$ cat src/rtl/spi_apb_pkg.sv
// Shared APB definitions for the SPI register bus: requester state encoding,
// default bus widths and the register map decoded by the SPI APB slave.
package spi_apb_pkg;

  typedef enum logic [1:0] {
    IDLE   = 2'd0,
    SETUP  = 2'd1,
    ACCESS = 2'd2
  } apb_state_e;

  localparam int unsigned APB_ADDR_W = 3;
  localparam int unsigned APB_DATA_W = 8;

  localparam logic [2:0] ADDR_CR1 = 3'b000;
  localparam logic [2:0] ADDR_CR2 = 3'b001;
  localparam logic [2:0] ADDR_BR  = 3'b010;
  localparam logic [2:0] ADDR_SR  = 3'b011;
  localparam logic [2:0] ADDR_DR  = 3'b101;

endpackage

$ cat src/rtl/apb_master_bridge_if.sv
// Host command/response port and APB3 bus of the bridge, bundled in one interface.
// master = bridge side, slave = host and APB completer side.
interface apb_master_bridge_if #(
  parameter int unsigned ADDR_W = 3,
  parameter int unsigned DATA_W = 8
);
  logic              cmd_valid;
  logic              cmd_ready;
  logic              cmd_write;
  logic [ADDR_W-1:0] cmd_addr;
  logic [DATA_W-1:0] cmd_wdata;
  logic              rsp_valid;
  logic [DATA_W-1:0] rsp_rdata;
  logic              rsp_err;
  logic              rsp_timeout;
  logic              psel;
  logic              penable;
  logic              pwrite;
  logic [ADDR_W-1:0] paddr;
  logic [DATA_W-1:0] pwdata;
  logic [DATA_W-1:0] prdata;
  logic              pready;
  logic              pslverr;

  modport master (
    input  cmd_valid, cmd_write, cmd_addr, cmd_wdata, prdata, pready, pslverr,
    output cmd_ready, rsp_valid, rsp_rdata, rsp_err, rsp_timeout,
           psel, penable, pwrite, paddr, pwdata
  );

  modport slave (
    output cmd_valid, cmd_write, cmd_addr, cmd_wdata, prdata, pready, pslverr,
    input  cmd_ready, rsp_valid, rsp_rdata, rsp_err, rsp_timeout,
           psel, penable, pwrite, paddr, pwdata
  );
endinterface

$ cat src/rtl/apb_master_bridge.sv
// APB3 requester: turns host commands into SETUP/ACCESS transfers, honours
// pready wait states with an optional timeout, and returns a one-cycle response.
module apb_master_bridge
  import spi_apb_pkg::*;
#(
  parameter int unsigned ADDR_W  = APB_ADDR_W,
  parameter int unsigned DATA_W  = APB_DATA_W,
  parameter int unsigned TIMEOUT = 16
) (
  input  logic                 pclk,
  input  logic                 preset_n,
  apb_master_bridge_if.master  bus
);

  localparam int unsigned CW = (TIMEOUT > 0) ? $clog2(TIMEOUT + 1) : 1;

  apb_state_e    state, state_next;
  logic [CW-1:0] wait_cnt;
  logic          accept, done, abort, timeout_hit;

  // Gated by reset so the host never sees a ready while the bridge is held in reset.
  assign bus.cmd_ready = preset_n && ((state == IDLE) || (state == ACCESS && bus.pready));
  assign accept        = bus.cmd_valid && bus.cmd_ready;
  assign timeout_hit   = (TIMEOUT != 0) && (wait_cnt == CW'(TIMEOUT));
  assign done          = (state == ACCESS) && bus.pready;
  assign abort         = (state == ACCESS) && !bus.pready && timeout_hit;

  always_comb begin
    state_next = state;
    unique case (state)
      IDLE:    if (accept) state_next = SETUP;
      SETUP:   state_next = ACCESS;
      ACCESS: begin
        if (done)       state_next = accept ? SETUP : IDLE;
        else if (abort) state_next = IDLE;
      end
      default: state_next = IDLE;
    endcase
  end

  always_ff @(posedge pclk or negedge preset_n) begin
    if (!preset_n) state <= IDLE;
    else           state <= state_next;
  end

  always_ff @(posedge pclk or negedge preset_n) begin
    if (!preset_n) begin
      bus.psel        <= 1'b0;
      bus.penable     <= 1'b0;
      bus.pwrite      <= 1'b0;
      bus.paddr       <= '0;
      bus.pwdata      <= '0;
      bus.rsp_valid   <= 1'b0;
      bus.rsp_rdata   <= '0;
      bus.rsp_err     <= 1'b0;
      bus.rsp_timeout <= 1'b0;
      wait_cnt        <= '0;
    end else begin
      bus.psel      <= (state_next != IDLE);
      bus.penable   <= (state_next == ACCESS);
      bus.rsp_valid <= done || abort;

      if (accept) begin
        bus.paddr  <= bus.cmd_addr;
        bus.pwrite <= bus.cmd_write;
        bus.pwdata <= bus.cmd_wdata;
      end

      if (done) begin
        bus.rsp_err     <= bus.pslverr;
        bus.rsp_rdata   <= bus.pwrite ? '0 : bus.prdata;
        bus.rsp_timeout <= 1'b0;
      end else if (abort) begin
        bus.rsp_err     <= 1'b1;
        bus.rsp_rdata   <= '0;
        bus.rsp_timeout <= 1'b1;
      end

      // Counts ACCESS cycles with pready low; saturates rather than wrapping.
      if (state == ACCESS && !bus.pready && !abort) begin
        if (wait_cnt != '1) wait_cnt <= wait_cnt + 1'b1;
      end else begin
        wait_cnt <= '0;
      end
    end
  end

endmodule
$ cat src/flat_wrapper.sv
// flat-port wrapper written by rule: the top's interface ports become plain ports
module apb_master_bridge_flat import spi_apb_pkg::*;
#(
  parameter int unsigned ADDR_W  = APB_ADDR_W,
  parameter int unsigned DATA_W  = APB_DATA_W,
  parameter int unsigned TIMEOUT = 16
)
  (pclk, preset_n, bus_cmd_valid, bus_cmd_write, bus_cmd_addr, bus_cmd_wdata, bus_prdata, bus_pready, bus_pslverr, bus_cmd_ready, bus_rsp_valid, bus_rsp_rdata, bus_rsp_err, bus_rsp_timeout, bus_psel, bus_penable, bus_pwrite, bus_paddr, bus_pwdata);
  apb_master_bridge_if #(.ADDR_W(ADDR_W), .DATA_W(DATA_W)) bus_i ();
  input  logic pclk;
  input  logic preset_n;
  input wire logic [$bits(bus_i.cmd_valid)-1:0] bus_cmd_valid;
  input wire logic [$bits(bus_i.cmd_write)-1:0] bus_cmd_write;
  input wire logic [$bits(bus_i.cmd_addr)-1:0] bus_cmd_addr;
  input wire logic [$bits(bus_i.cmd_wdata)-1:0] bus_cmd_wdata;
  input wire logic [$bits(bus_i.prdata)-1:0] bus_prdata;
  input wire logic [$bits(bus_i.pready)-1:0] bus_pready;
  input wire logic [$bits(bus_i.pslverr)-1:0] bus_pslverr;
  output wire logic [$bits(bus_i.cmd_ready)-1:0] bus_cmd_ready;
  output wire logic [$bits(bus_i.rsp_valid)-1:0] bus_rsp_valid;
  output wire logic [$bits(bus_i.rsp_rdata)-1:0] bus_rsp_rdata;
  output wire logic [$bits(bus_i.rsp_err)-1:0] bus_rsp_err;
  output wire logic [$bits(bus_i.rsp_timeout)-1:0] bus_rsp_timeout;
  output wire logic [$bits(bus_i.psel)-1:0] bus_psel;
  output wire logic [$bits(bus_i.penable)-1:0] bus_penable;
  output wire logic [$bits(bus_i.pwrite)-1:0] bus_pwrite;
  output wire logic [$bits(bus_i.paddr)-1:0] bus_paddr;
  output wire logic [$bits(bus_i.pwdata)-1:0] bus_pwdata;
  assign bus_i.cmd_valid = bus_cmd_valid;
  assign bus_i.cmd_write = bus_cmd_write;
  assign bus_i.cmd_addr = bus_cmd_addr;
  assign bus_i.cmd_wdata = bus_cmd_wdata;
  assign bus_i.prdata = bus_prdata;
  assign bus_i.pready = bus_pready;
  assign bus_i.pslverr = bus_pslverr;
  assign bus_cmd_ready = bus_i.cmd_ready;
  assign bus_rsp_valid = bus_i.rsp_valid;
  assign bus_rsp_rdata = bus_i.rsp_rdata;
  assign bus_rsp_err = bus_i.rsp_err;
  assign bus_rsp_timeout = bus_i.rsp_timeout;
  assign bus_psel = bus_i.psel;
  assign bus_penable = bus_i.penable;
  assign bus_pwrite = bus_i.pwrite;
  assign bus_paddr = bus_i.paddr;
  assign bus_pwdata = bus_i.pwdata;
  apb_master_bridge #(.ADDR_W(ADDR_W), .DATA_W(DATA_W), .TIMEOUT(TIMEOUT)) u_core (.pclk(pclk), .preset_n(preset_n), .bus(bus_i));
endmodule
$ cat config.mk
export PLATFORM = asap7
export DESIGN_NAME = apb_master_bridge_flat
export DESIGN_NICKNAME = d
export VERILOG_FILES = /design/src/rtl/spi_apb_pkg.sv /design/src/rtl/apb_master_bridge_if.sv /design/src/rtl/apb_master_bridge.sv /design/src/flat_wrapper.sv
export SDC_FILE = /design/constraint.sdc
export NUM_CORES = 1
export LEC_CHECK = 0
export BUFFER_PORTS_ARGS = -buffer_cell BUFx4_ASAP7_75t_R
export CORE_ASPECT_RATIO = 1.25
export CORE_MARGIN = 2
export CORE_UTILIZATION = 35
export CORNER = WC
export DETAILED_ROUTE_END_ITERATION = 10
export GPL_TIMING_DRIVEN = 0
export PLACE_DENSITY = 0.7
export SETUP_SLACK_MARGIN = 15.0
export SLEW_MARGIN = 30
export SYNTH_ARGS = -nofsm -noshare
export SYNTH_HDL_FRONTEND = slang
export SYNTH_SLANG_ARGS = --single-unit
$ cat constraint.sdc
# times in ps, capacitances in fF
create_clock -name pclk -period 696 [get_ports pclk]
set_clock_uncertainty 10 [all_clocks]
set_input_delay 69.6 -clock pclk [delete_from_list [all_inputs] [get_ports pclk]]
set_output_delay 69.6 -clock pclk [all_outputs]
set_load 5 [all_outputs]
; ---- Word level (Yosys, flattened, before mapping)
; Cells that the tools add are included.
[op_classes]
addsub = 1
n_reduce_logical = 13
muxes = 13
n_eq_ne = 6
[ops]
columns = operator, n
row1 = $mux 8, 3
row2 = $mux 5, 2
row3 = $logic_and 1x1->1, 6
row4 = $mux 2, 3
row5 = $pmux 2 s3, 1
row6 = $add 5x1->5 const B, 1
row7 = $eq 5x5->1 const B, 1
row8 = $ne 5x5->1 const B, 1
row9 = $eq 2x2->1 const B, 2
row10 = $mux 1, 4
row11 = $reduce_bool 2->1, 2
row12 = $eq 2x1->1 const B, 1
row13 = $logic_not 1->1, 2
row14 = $logic_not 2->1, 1
row15 = $logic_or 1x1->1, 2
row16 = $ne 2x2->1 const B, 1
[totals]
inputBits = 25
elab_cells = 44
reg_bits = 32
output_inout_bits = 26

; ---- Longest topological paths before layout
; Gate-level depths: netlist (run 1).
[logic_depth]
word_depth = 9
mapped_depth = 6
mapped_depth_nobuf = 4

; ---- Least setup slack after synthesis (run 1)
; No wires, ideal clock.
[synth_path]
path_type = register to register
start = register u_core.bus.penable (netlist name)
end = register u_core.bus.rsp_rdata[0] (netlist name)
required_ps = 652.7
setup_time_ps = 33.3
path_slack_ps = 331.1
synth_period_minus_slack_ps = 364.9
stages_incl_launch_ff = 6
n_path_buf = 1
arrival_time_ps = 321.6
path_cell_list = DFFASRHQNx1 > INVx2 > AND2x4 > AND3x1 > AO32x1 > BUFx2

==> run_results.csv, run 1 <==
group,metric,value,unit
cts,cts_resized,0,
sta,fmax,2.38,GHz
cells_and_area,n_antenna_cell,0,
sta,worstMarginPinSlew,111,ps
sta,slew_violations,0,
sta,fin_ws,276,ps
pwr,peakVddDrop,712,uV
sta,setup-violations-final,0,
worst_setup_path,max_stage_delay,123,ps
die,core,56.5,um2
routing,finalWirelength,421,um
synthesis,synth.distinct_cells,26,
sta,hold_slack,19.4,ps
flow_run,maxCapViolCount,0,
global_route,grt_max_degree,33,
worst_setup_path,rrSetupSlack,314,ps
cells_and_area,regArea,11.8,um2
global_route,grt_pass1_vias,1410,
sta,grt_setup_unrepaired,"false",
worst_setup_path,path_class,"reg2out",
routing,firstDrtPassIters,4,
cts,cts_sinks,31,
sta,fin_crit,420,ps
synthesis,syn-cell-area,20.5,um2
worst_setup_path,slowest_stage,"DFFASRHQNx1",
cells_and_area,mostFrequentLayoutCell,"BUFx4",
synthesis,yosys.area.top_type,"DFFASRHQNx1",
routing,via_count,1442,
pwr,power.density,4320,nW/um2
synthesis,avgSynthCellArea,0.156,um2
routing,m2Wirelength,162,um
pwr,p_total,128,uW
synthesis,yosysWarnings,1,
cts,cts.clk_slew.worst_paths,44,ps
global_route,grt_pass1_wl,703,um
synthesis,async_flop_share,100,%
synthesis,synth_flop_cell,"DFFASRHQNx1",
worst_setup_path,critPathTopFamily,"flip-flops",
hold_path,hold_class,"in2async",
placement,gp_congestion,0.524,
worst_setup_path,setup.worst_path.start_class,"register",
status,status,"finished clean",
synthesis,synth_area_leaders,"DFFASRHQNx1, INVx1, NOR2x1, AO32x1, AO21x1",
routing,wl_m3,177,um
global_route,grt_usage,3.96,%
worst_setup_path,worstPathArrival,341,ps
cts,cts_tree,"done",
sta,relSlewSlack,65.4,%
cells_and_area,area.growth.synth_to_final,44.3,%
synthesis,synth_top_area_share,57.3,%
synthesis,ys_seq_area_share,57.3,%
die,die_w,10.8,um
cts,cts.htree.levels,2,
worst_setup_path,cp.required,616,ps
routing,wl_m4,57,um
sta,setup_tns,0,ps
cts,clockRootBuffer,"BUFx2",
routing,drc_errors,0,
worst_setup_path,ff2ff_path_depth,6,
sta,finalHoldViolCount,0,
global_route,grt-ovfl-total,0,
synthesis,synth_cells,131,
die,fp.dieH,12.6,um
worst_setup_path,end_kind,"output port",
cells_and_area,layout.cells.most_common_list,"BUFx4, DFFASRHQNx1, TIEHIx1, INVx1, BUFx2",
cts,cts_buffers,5,
cts,clk_path_buf_depth,2,
die,rows,31,
cts,clk_latency,74,ps
die,io_pins,51,
die,dieArea,136,um2
cells_and_area,multi_input_area,6.28,um2
pwr,cellLeakagePower,0.301,uW
placement,portBuffers,50,
cells_and_area,nNetsFinal,245,
placement,hpwl,338,um
worst_setup_path,reg2reg_from,"u_core.bus.penable$_DFF_PN0_",
die,start_util,36.3,%
routing,wire_per_inst,1.49,um
cells_and_area,drive_above_1_share,39.8,%
routing,postRouteAntennaNets,0,
synthesis,ys_ff_latch,31,
routing,routed_via_density,5.10,
worst_setup_path,path_buf_inv,2,
sta,finalCritPeriodShare,60.4,%
placement,post-place-ws,274,ps
routing,drt_iter0_drc,51,
worst_setup_path,worstPathMaxFanout,5,
cells_and_area,nFillCells,323,
worst_setup_path,crit_chain,"OA211x2 -> BUFx6f -> BUFx4",
worst_setup_path,r2r-end,"u_core.bus.pwdata[1]$_DFFE_PN0P_",
## Yosys cell counts (2+ instances only)
cell	count
AO32x1	8
AO21x1	7
BUFx6f	2
AO21x2	6
INVx1	28
BUFx2	8
AND2x4	2
OA21x2	4
DFFASRHQNx1	31
NOR2x1	13
OR3x1	3
AND3x1	2
NAND2x1	4
## logic make-up after synthesis
| kind of cell | synth area share, % |
|---|---|
| and+or+nand+nor | 13.2 |
| DFF | 57.3 |
| buffers and inverters | 11.8 |
| AOI/OAI and AO/OA | 16.6 |
| other | 0.213 |
| xor gates and xnor gates | 0.782 |
## power by group
group / total (uW) / switching [uW] / internal [uW] / leakage, uW
Combinational: 55.1 / 28.2 / 26.7 / 0.223
Sequential: 47.1 / 4.09 / 42.9 / 0.0673
Clock: 25.6 / 13.0 / 12.6 / 0.0108
Total: 128 / 45.3 / 82.2 / 0.301
## area by class of cell
type | count | share of cell area, %
sequential | 31 | 39.7
multi-input combinational | 59 | 21.2
timing repair buffer | 52 | 17.7
tap | 62 | 6.11
tie | 31 | 4.58
inverter | 29 | 4.34
buffer | 11 | 3.84
clock buffer | 8 | 2.41
## stage by stage
| stage | util [%] | instances | instance area, um2 |
|---|---|---|---|
| 3_3_place_gp | 50.8 | 273 | 28.7 |
| 5_1_grt | 52.4 | 283 | 29.6 |
| 3_5_place_dp | 50.8 | 273 | 28.7 |
| 4_1_cts | 52.2 | 282 | 29.5 |
| 2_1_floorplan | - | 161 | 21.8 |
| 6_report | 52.4 | 283 | 29.6 |
## state kept, by name, summed over array words and instances (netlist names)
name and cells:
u_core.bus.paddr 3, u_core.bus.penable 1, u_core.state 1, u_core.bus.rsp_timeout 1
u_core.bus.pwdata 8, u_core.bus.rsp_valid 1, u_core.bus.psel 1, u_core.wait_cnt 5
u_core.bus.rsp_rdata 8, u_core.bus.pwrite 1, u_core.bus.rsp_err 1
## worst max path at each step
stage	startpoint	to	slack, ps	depth (start not counted)
after global routing	u_core.bus.penable$_DFF_PN0_	bus_cmd_ready	259	3
after CTS	u_core.bus.penable$_DFF_PN0_	bus_cmd_ready	272	3
final	u_core.bus.penable$_DFF_PN0_	bus_cmd_ready	276	3
after detailed placement	preset_n	u_core.bus.pwdata[1]$_DFFE_PN0P_	274	7
after global placement	preset_n	u_core.bus.pwdata[1]$_DFFE_PN0P_	275	7
after floorplan	u_core.bus.penable$_DFF_PN0_	u_core.bus.rsp_rdata[0]$_DFFE_PN0P_	331	5
## per-layer routing
layer	share of wire, %	track usage [%]
M2	38	7.61
M3	42	6.80
M4	14	3.55
M5	5.5	1.76
M6	0	0
M7	0	0
## worst reg2reg max path: stages, from the launching register on
cell and delay, ps:
DFFASRHQNx1 123, OA211x2 67, BUFx6f 29, AND2x4 38
BUFx12f 36, NAND2x1 21, OA21x2 32
## timing repair
item,4_1_cts,5_1_grt
hold buffers,1,1
setup buffers,0,0
hold endpoints to repair,25,1
Note: power is estimated with default switching activity, not from simulation.
==> inputs of run 2 (changes only) <==
--- a/config.mk
+++ b/config.mk
@@ -5,6 +5,7 @@
 export SDC_FILE = /design/constraint.sdc
 export NUM_CORES = 1
 export LEC_CHECK = 0
+export ABC_AREA = 1
 export BUFFER_PORTS_ARGS = -buffer_cell BUFx4_ASAP7_75t_R
 export CORE_ASPECT_RATIO = 1.25
 export CORE_MARGIN = 2
@@ -12,7 +13,7 @@
 export CORNER = WC
 export DETAILED_ROUTE_END_ITERATION = 10
 export GPL_TIMING_DRIVEN = 0
-export PLACE_DENSITY = 0.7
+export PLACE_DENSITY = 0.72
 export SETUP_SLACK_MARGIN = 15.0
 export SLEW_MARGIN = 30
 export SYNTH_ARGS = -nofsm -noshare
==> constraint.sdc (replaced) <==
# times in ps, capacitances in fF
create_clock -name pclk -period 340 [get_ports pclk]
set_clock_uncertainty 10 [all_clocks]
set_input_delay 34 -clock pclk [delete_from_list [all_inputs] [get_ports pclk]]
set_output_delay 34 -clock pclk [all_outputs]
set_load 5 [all_outputs]
==> run_results.csv, run 2 <==
group,metric,value,unit
status,status,"finished clean",
synthesis,synth_cells,144,
cts,clk_latency,74,ps
global_route,grt_pass1_wl,794,um
sta,slew_violations,0,
routing,finalWirelength,499,um
synthesis,syn-cell-area,22.3,um2
synthesis,yosysMostFrequentCell,"INVx1",
cts,cts.htree.levels,2,
pwr,cellLeakagePower,0.407,uW
placement,gp_congestion,0.514,
cts,cts_buffers,5,
die,die_w,11.1,um
pwr,power.density,7060,nW/um2
hold_path,hp-start,"bus_pslverr",
cts,clockRootBuffer,"BUFx2",
die,rows,32,
sta,relSlewSlack,46.8,%
worst_setup_path,reg2reg_from,"u_core.bus.penable$_DFF_PN0_",
worst_setup_path,r2r-end,"u_core.bus.pwrite$_DFFE_PN0P_",
placement,post-place-ws,-22.1,ps
cts,cts_sinks,31,
cells_and_area,mostFrequentLayoutCell,"BUFx4",
synthesis,synth_flop_cell,"DFFASRHQNx1",
placement,placedCellCount,288,
hold_path,hold_class,"in2reg",
worst_setup_path,end_kind,"register",
worst_setup_path,worstPathArrival,365,ps
routing,wire_per_inst,1.47,um
hold_path,min_to,"u_core.bus.rsp_err$_DFFE_PN0P_",
global_route,grt_usage,4.37,%
global_route,grt-ovfl-total,0,
synthesis,ys_ff_latch,31,
sta,fmax,3.00,GHz
die,core,61.1,um2
cts,cts_tree,"done",
routing,routed_via_density,4.68,
worst_setup_path,setup.worst_path.start_class,"register",
cells_and_area,drive_above_1_share,48.0,%
die,start_util,36.5,%
die,io_pins,51,
global_route,grt_pass1_vias,1560,
placement,portBuffers,50,
worst_setup_path,cp-startpoint,"u_core.bus.penable$_DFF_PN0_",
cells_and_area,n_antenna_cell,0,
die,fp.dieH,12.9,um
synthesis,yosysWarnings,1,
cells_and_area,area.growth.synth_to_final,65.0,%
cts,clk_path_buf_depth,2,
synthesis,synth_area_leaders,"DFFASRHQNx1, AOI21x1, NAND3x1, INVx1, NOR2x1",
sta,fin_ws,6.58,ps
cells_and_area,nFillCells,290,
worst_setup_path,worstPathMaxFanout,10,
cells_and_area,finalNonFillerCells,339,
synthesis,synthTopCellsByCount,"INVx1, DFFASRHQNx1, AOI21x1",
flow_run,maxCapViolCount,0,
routing,firstDrtPassIters,3,
routing,drc_errors,0,
worst_setup_path,ff2ff_path_depth,6,
cells_and_area,top_regs,"u_core.bus.pwdata (8), u_core.bus.rsp_rdata (8), u_core.wait_cnt (5)",
cells_and_area,nNetsFinal,299,
pwr,peakVddDrop,1390,uV
placement,hpwl,350,um
routing,postRouteAntennaNets,0,
sta,worstMarginPinSlew,170,ps
synthesis,yosys.area.top_type,"DFFASRHQNx1",
worst_setup_path,rrSetupSlack,7,ps
synthesis,synth_top_area_share,52.7,%
cts,cts.clk_slew.worst_paths,45,ps
worst_setup_path,cp.required,372,ps
synthesis,avgSynthCellArea,0.155,um2
cells_and_area,layout.cells.most_common_list,"BUFx4, BUFx2, INVx1, DFFASRHQNx1, TIEHIx1",
synthesis,ys_seq_area_share,52.7,%
worst_setup_path,path_class,"reg2reg",
sta,fin_crit,333,ps
sta,setup-violations-final,0,
routing,via_count,1588,
synthesis,synth.distinct_cells,20,
sta,finalHoldViolCount,0,
hold_path,hold_depth,4,
routing,drt_iter0_drc,31,
die,dieArea,144,um2
sta,finalCritPeriodShare,98.1,%
sta,grt_setup_unrepaired,"true",
global_route,grt_max_degree,32,
synthesis,async_flop_share,100,%
==> run 2: cell types whose count changed after synthesis, sizes merged, moves of 4 or more <==
cell / delta
NAND2: +7
INV: +4
NOR2: +4
AO32: -8
BUF: -6
NAND3: +10
AOI21: +21
OA21: -4
AO21: -12
OAI21: +7
==> run 2: worst max-delay path by stage <==
| stage | endpoint | cells after the start |
|---|---|---|
| global route | bus_cmd_ready | 3 |
| detailed placement | u_core.bus.paddr[0]$_DFFE_PN0P_ | 7 |
| global placement | u_core.bus.paddr[0]$_DFFE_PN0P_ | 7 |
| CTS | u_core.bus.rsp_rdata[4]$_DFFE_PN0P_ | 6 |
| finish | u_core.bus.pwrite$_DFFE_PN0P_ | 6 |
| floorplan | u_core.bus.paddr[0]$_DFFE_PN0P_ | 6 |
==> run 2: what timing repair did <==
action	in CTS	in global routing
hold buffers	22	4
cloned	1	1
gates resized for setup	14	7
pin swaps	3	8
endpoints found under the hold margin	51	6
setup endpoints to repair	31	31
setup buffers	7	7
==> run 2: cells by family after synthesis <==
group	after synthesis	share of synthesized area [%]
compound gates	30	15.6
xor+xnor	1	0.719
buf+inv	38	9.35
flops	31	52.7
other cells	1	0.196
simple gates	43	21.5
==> run 2: through the flow <==
step                      power [uW]  setup TNS, ps  cell area [um2]  util, %  hold slack [ps]
final                            260              0             36.8     60.2             4.51
after global routing             270         -0.185             36.8     60.2            0.253
after CTS                        261              0             35.4     58.0             2.99
after detailed placement         197           -195             31.9     52.1             55.9
after global placement           196           -178             31.9     52.1             55.8
after floorplan                  158          -78.4             24.9        -            -4.25
==> run 2: final cells by class <==
type,instances,area (um2),area share (%)
repair buffers,94,8.76,23.8
multi-input cells,74,9.94,27.0
plain buffers,4,0.875,2.38
flip-flops and latches,31,11.8,31.9
inverters,33,1.46,3.96
well taps,64,1.87,5.07
tie cells,31,1.36,3.68
clock buffers,8,0.787,2.14
==> run 2: worst max-delay path, stage by stage, from the launching register on <==
cell and delay (ps):
DFFASRHQNx1 112, NOR2x2 33, NOR2x2 27, NAND2x2 24
BUFx6f 39, BUFx12f 34, AOI21x1 18
==> run 2: routing by layer <==
| layer | vias to the layer above | global-route usage [%] | wire length (um) |
|---|---|---|---|
| M7 | - | 0 | 0 |
| M6 | 0 | 0 | 0 |
| M5 | 0 | 2.09 | 27 |
| M4 | 25 | 2.60 | 51 |
| M3 | 72 | 8.79 | 253 |
| M2 | 837 | 7.96 | 167 |
| M1 | 654 | - | - |
==> run 2: power by group <==
| part | total [uW] | internal [uW] | switching, uW |
|---|---|---|---|
| registers | 96.3 | 85.6 | 10.6 |
| clock network | 56.2 | 29.3 | 26.9 |
| logic | 107 | 46.3 | 60.6 |
| total | 260 | 161 | 98.0 |
==> inputs of run 3 (changes only) <==
--- a/config.mk
+++ b/config.mk
@@ -7,13 +7,15 @@
 export LEC_CHECK = 0
 export ABC_AREA = 1
 export BUFFER_PORTS_ARGS = -buffer_cell BUFx4_ASAP7_75t_R
+export CELL_PAD_IN_SITES_DETAIL_PLACEMENT = 1
+export CELL_PAD_IN_SITES_GLOBAL_PLACEMENT = 1
 export CORE_ASPECT_RATIO = 1.25
 export CORE_MARGIN = 2
 export CORE_UTILIZATION = 35
 export CORNER = WC
 export DETAILED_ROUTE_END_ITERATION = 10
 export GPL_TIMING_DRIVEN = 0
-export PLACE_DENSITY = 0.72
+export PLACE_DENSITY = 0.84
 export SETUP_SLACK_MARGIN = 15.0
 export SLEW_MARGIN = 30
 export SYNTH_ARGS = -nofsm -noshare
==> run_results.csv, run 3 (same netlist as run 2, synthesis figures left out) <==
group,metric,value,unit
sta,finalCritPeriodShare,98.3,%
worst_setup_path,worstPathMaxFanout,9,
worst_setup_path,cp.required,377,ps
global_route,grt_max_degree,32,
sta,setup_tns,0,ps
pwr,p_seq_share,36.9,%
cts,clockRootBuffer,"BUFx2",
die,dieArea,144,um2
cts,cts_tree,"done",
pwr,peakVddDrop,1630,uV
worst_setup_path,path_class,"reg2reg",
cells_and_area,final_cell_area,37.1,um2
die,die_w,11.1,um
sta,setup-violations-final,0,
die,io_pins,51,
worst_setup_path,end_kind,"register",
pwr,cellLeakagePower,0.416,uW
routing,via_count,1619,
global_route,grt-ovfl-total,0,
sta,fmax,2.99,GHz
pwr,pwr-share-comb,42.0,%
routing,firstDrtPassIters,2,
die,start_util,36.5,%
routing,drt_iter0_drc,16,
global_route,grt_pass1_vias,1715,
die,fp.dieH,12.9,um
cells_and_area,mostFrequentLayoutCell,"BUFx4",
cells_and_area,drive_above_1_share,48.4,%
routing,postRouteAntennaNets,0,
cells_and_area,n_antenna_cell,0,
status,status,"finished clean",
flow_run,maxCapViolCount,0,
placement,hpwl,384,um
cts,clk_latency,73,ps
die,rows,32,
sta,fin_crit,334,ps
pwr,power.density,7060,nW/um2
cts,cts_sinks,31,
placement,gp_congestion,0.532,
pwr,intPower,163,uW
global_route,grt_usage,4.76,%
cells_and_area,top_regs,"u_core.bus.pwdata (8), u_core.bus.rsp_rdata (8), u_core.wait_cnt (5)",
placement,place_area,31.9,um2
sta,worstMarginPinSlew,169,ps
placement,portBuffers,50,
sta,relSlewSlack,47.2,%
cts,cts_buffers,5,
cells_and_area,nNetsFinal,298,
cts,cts.htree.levels,2,
sta,hold_slack,5.02,ps
sta,finalHoldViolCount,0,
cells_and_area,finalNonFillerCells,337,
pwr,p_clk_share,21.2,%
pwr,switching_share,37.6,%
cells_and_area,area.growth.synth_to_final,66.2,%
placement,placedCellCount,288,
cells_and_area,post-route-util,60.7,%
cts,clk_path_buf_depth,2,
cells_and_area,regArea,11.8,um2
worst_setup_path,setup.worst_path.start_class,"register",
pwr,switching_power,98.5,uW
cells_and_area,layout.cells.most_common_list,"BUFx4, BUFx2, INVx1, DFFASRHQNx1, TIEHIx1",
routing,routed_via_density,4.80,
routing,wire_per_inst,1.57,um
worst_setup_path,worstPathArrival,371,ps
cts,cts.clk_slew.worst_paths,45,ps
cells_and_area,nFillCells,441,
die,core,61.1,um2
hold_path,hold_class,"in2reg",
routing,finalWirelength,528,um
sta,grt_setup_unrepaired,"true",
global_route,grt_pass1_wl,863,um
cells_and_area,multi_input_area,10.1,um2
routing,drc_errors,0,
sta,slew_violations,0,
-- run 3: cell types whose count changed in the layout (fill, tap and decap cells not counted), sizes merged --
cell,before,now
BUF,106,104
-- run 3: layout make-up --
| type | count | share of cell area [%] |
|---|---|---|
| multi-input combinational | 74 | 27.1 |
| sequential | 31 | 31.7 |
| inverter | 33 | 3.93 |
| tie | 31 | 3.66 |
| timing repair buffer | 92 | 23.9 |
| clock buffer | 7 | 2.01 |
| tap | 64 | 5.03 |
| buffer | 5 | 2.67 |
-- run 3: path summary, 6_finish.rpt --
path	from	end	slack (ps)	cells past startpoint
max	u_core.bus.penable$_DFF_PN0_	u_core.bus.paddr[1]$_DFFE_PN0P_	6	6
min	bus_cmd_wdata[2]	u_core.bus.pwdata[2]$_DFFE_PN0P_	5	4
max reg2reg	u_core.bus.penable$_DFF_PN0_	u_core.bus.paddr[1]$_DFFE_PN0P_	6	6
min reg2reg	u_core.bus.rsp_rdata[3]$_DFFE_PN0P_	u_core.bus.rsp_rdata[3]$_DFFE_PN0P_	71	1
max in group asynchronous	preset_n	u_core.bus.rsp_rdata[5]$_DFFE_PN0P_	222	5
min in group asynchronous	preset_n	u_core.bus.paddr[0]$_DFFE_PN0P_	21	4
-- run 3: power groups by stage --
stage          clock [uW]  combinational, uW  sequential [uW]
3_3_place_gp            0               97.6             98.4
3_5_place_dp            0               98.8             98.7
6_report             55.4                110             96.6
2_1_floorplan           0               60.4             97.2
4_1_cts              56.9                110             96.7
5_1_grt              59.1                116             97.8
-- run 3: repair_timing --
item | in CTS | in global routing
setup buffers | 13 | 1
hold buffers | 22 | 2
pin swaps | 8 | 0
gates cloned | 2 | 0
hold endpoints to repair | 51 | 5
gates resized for setup | 20 | 3
setup endpoints to repair | 31 | 31
-- run 3: worst max-delay path, stage by stage (launching register included) --
cell	delay (ps)
DFFASRHQNx1	119
NOR2x2	29
NOR2x2	27
NAND2x2	41
BUFx12f	41
NOR2x1	19
AOI21x1	18
-- run 3: per-stage QoR --
step	power, uW	worst slack, ps
2_1_floorplan	158	-12.9
3_3_place_gp	196	-22.4
3_5_place_dp	197	-25.1
4_1_cts	263	4.58
5_1_grt	273	-5.74
6_report	262	5.83
-- run 3: routing by layer --
metal / wire (um) / up-vias / share of wire [%] / track usage [%]
M6: 0 / 0 / 0 / 0
M4: 59 / 30 / 11 / 2.63
M3: 269 / 93 / 51 / 10.1
M7: 0 / - / 0 / 0
M2: 159 / 844 / 30 / 8.14
M1: - / 652 / - / -
M5: 39 / 0 / 7.4 / 2.46
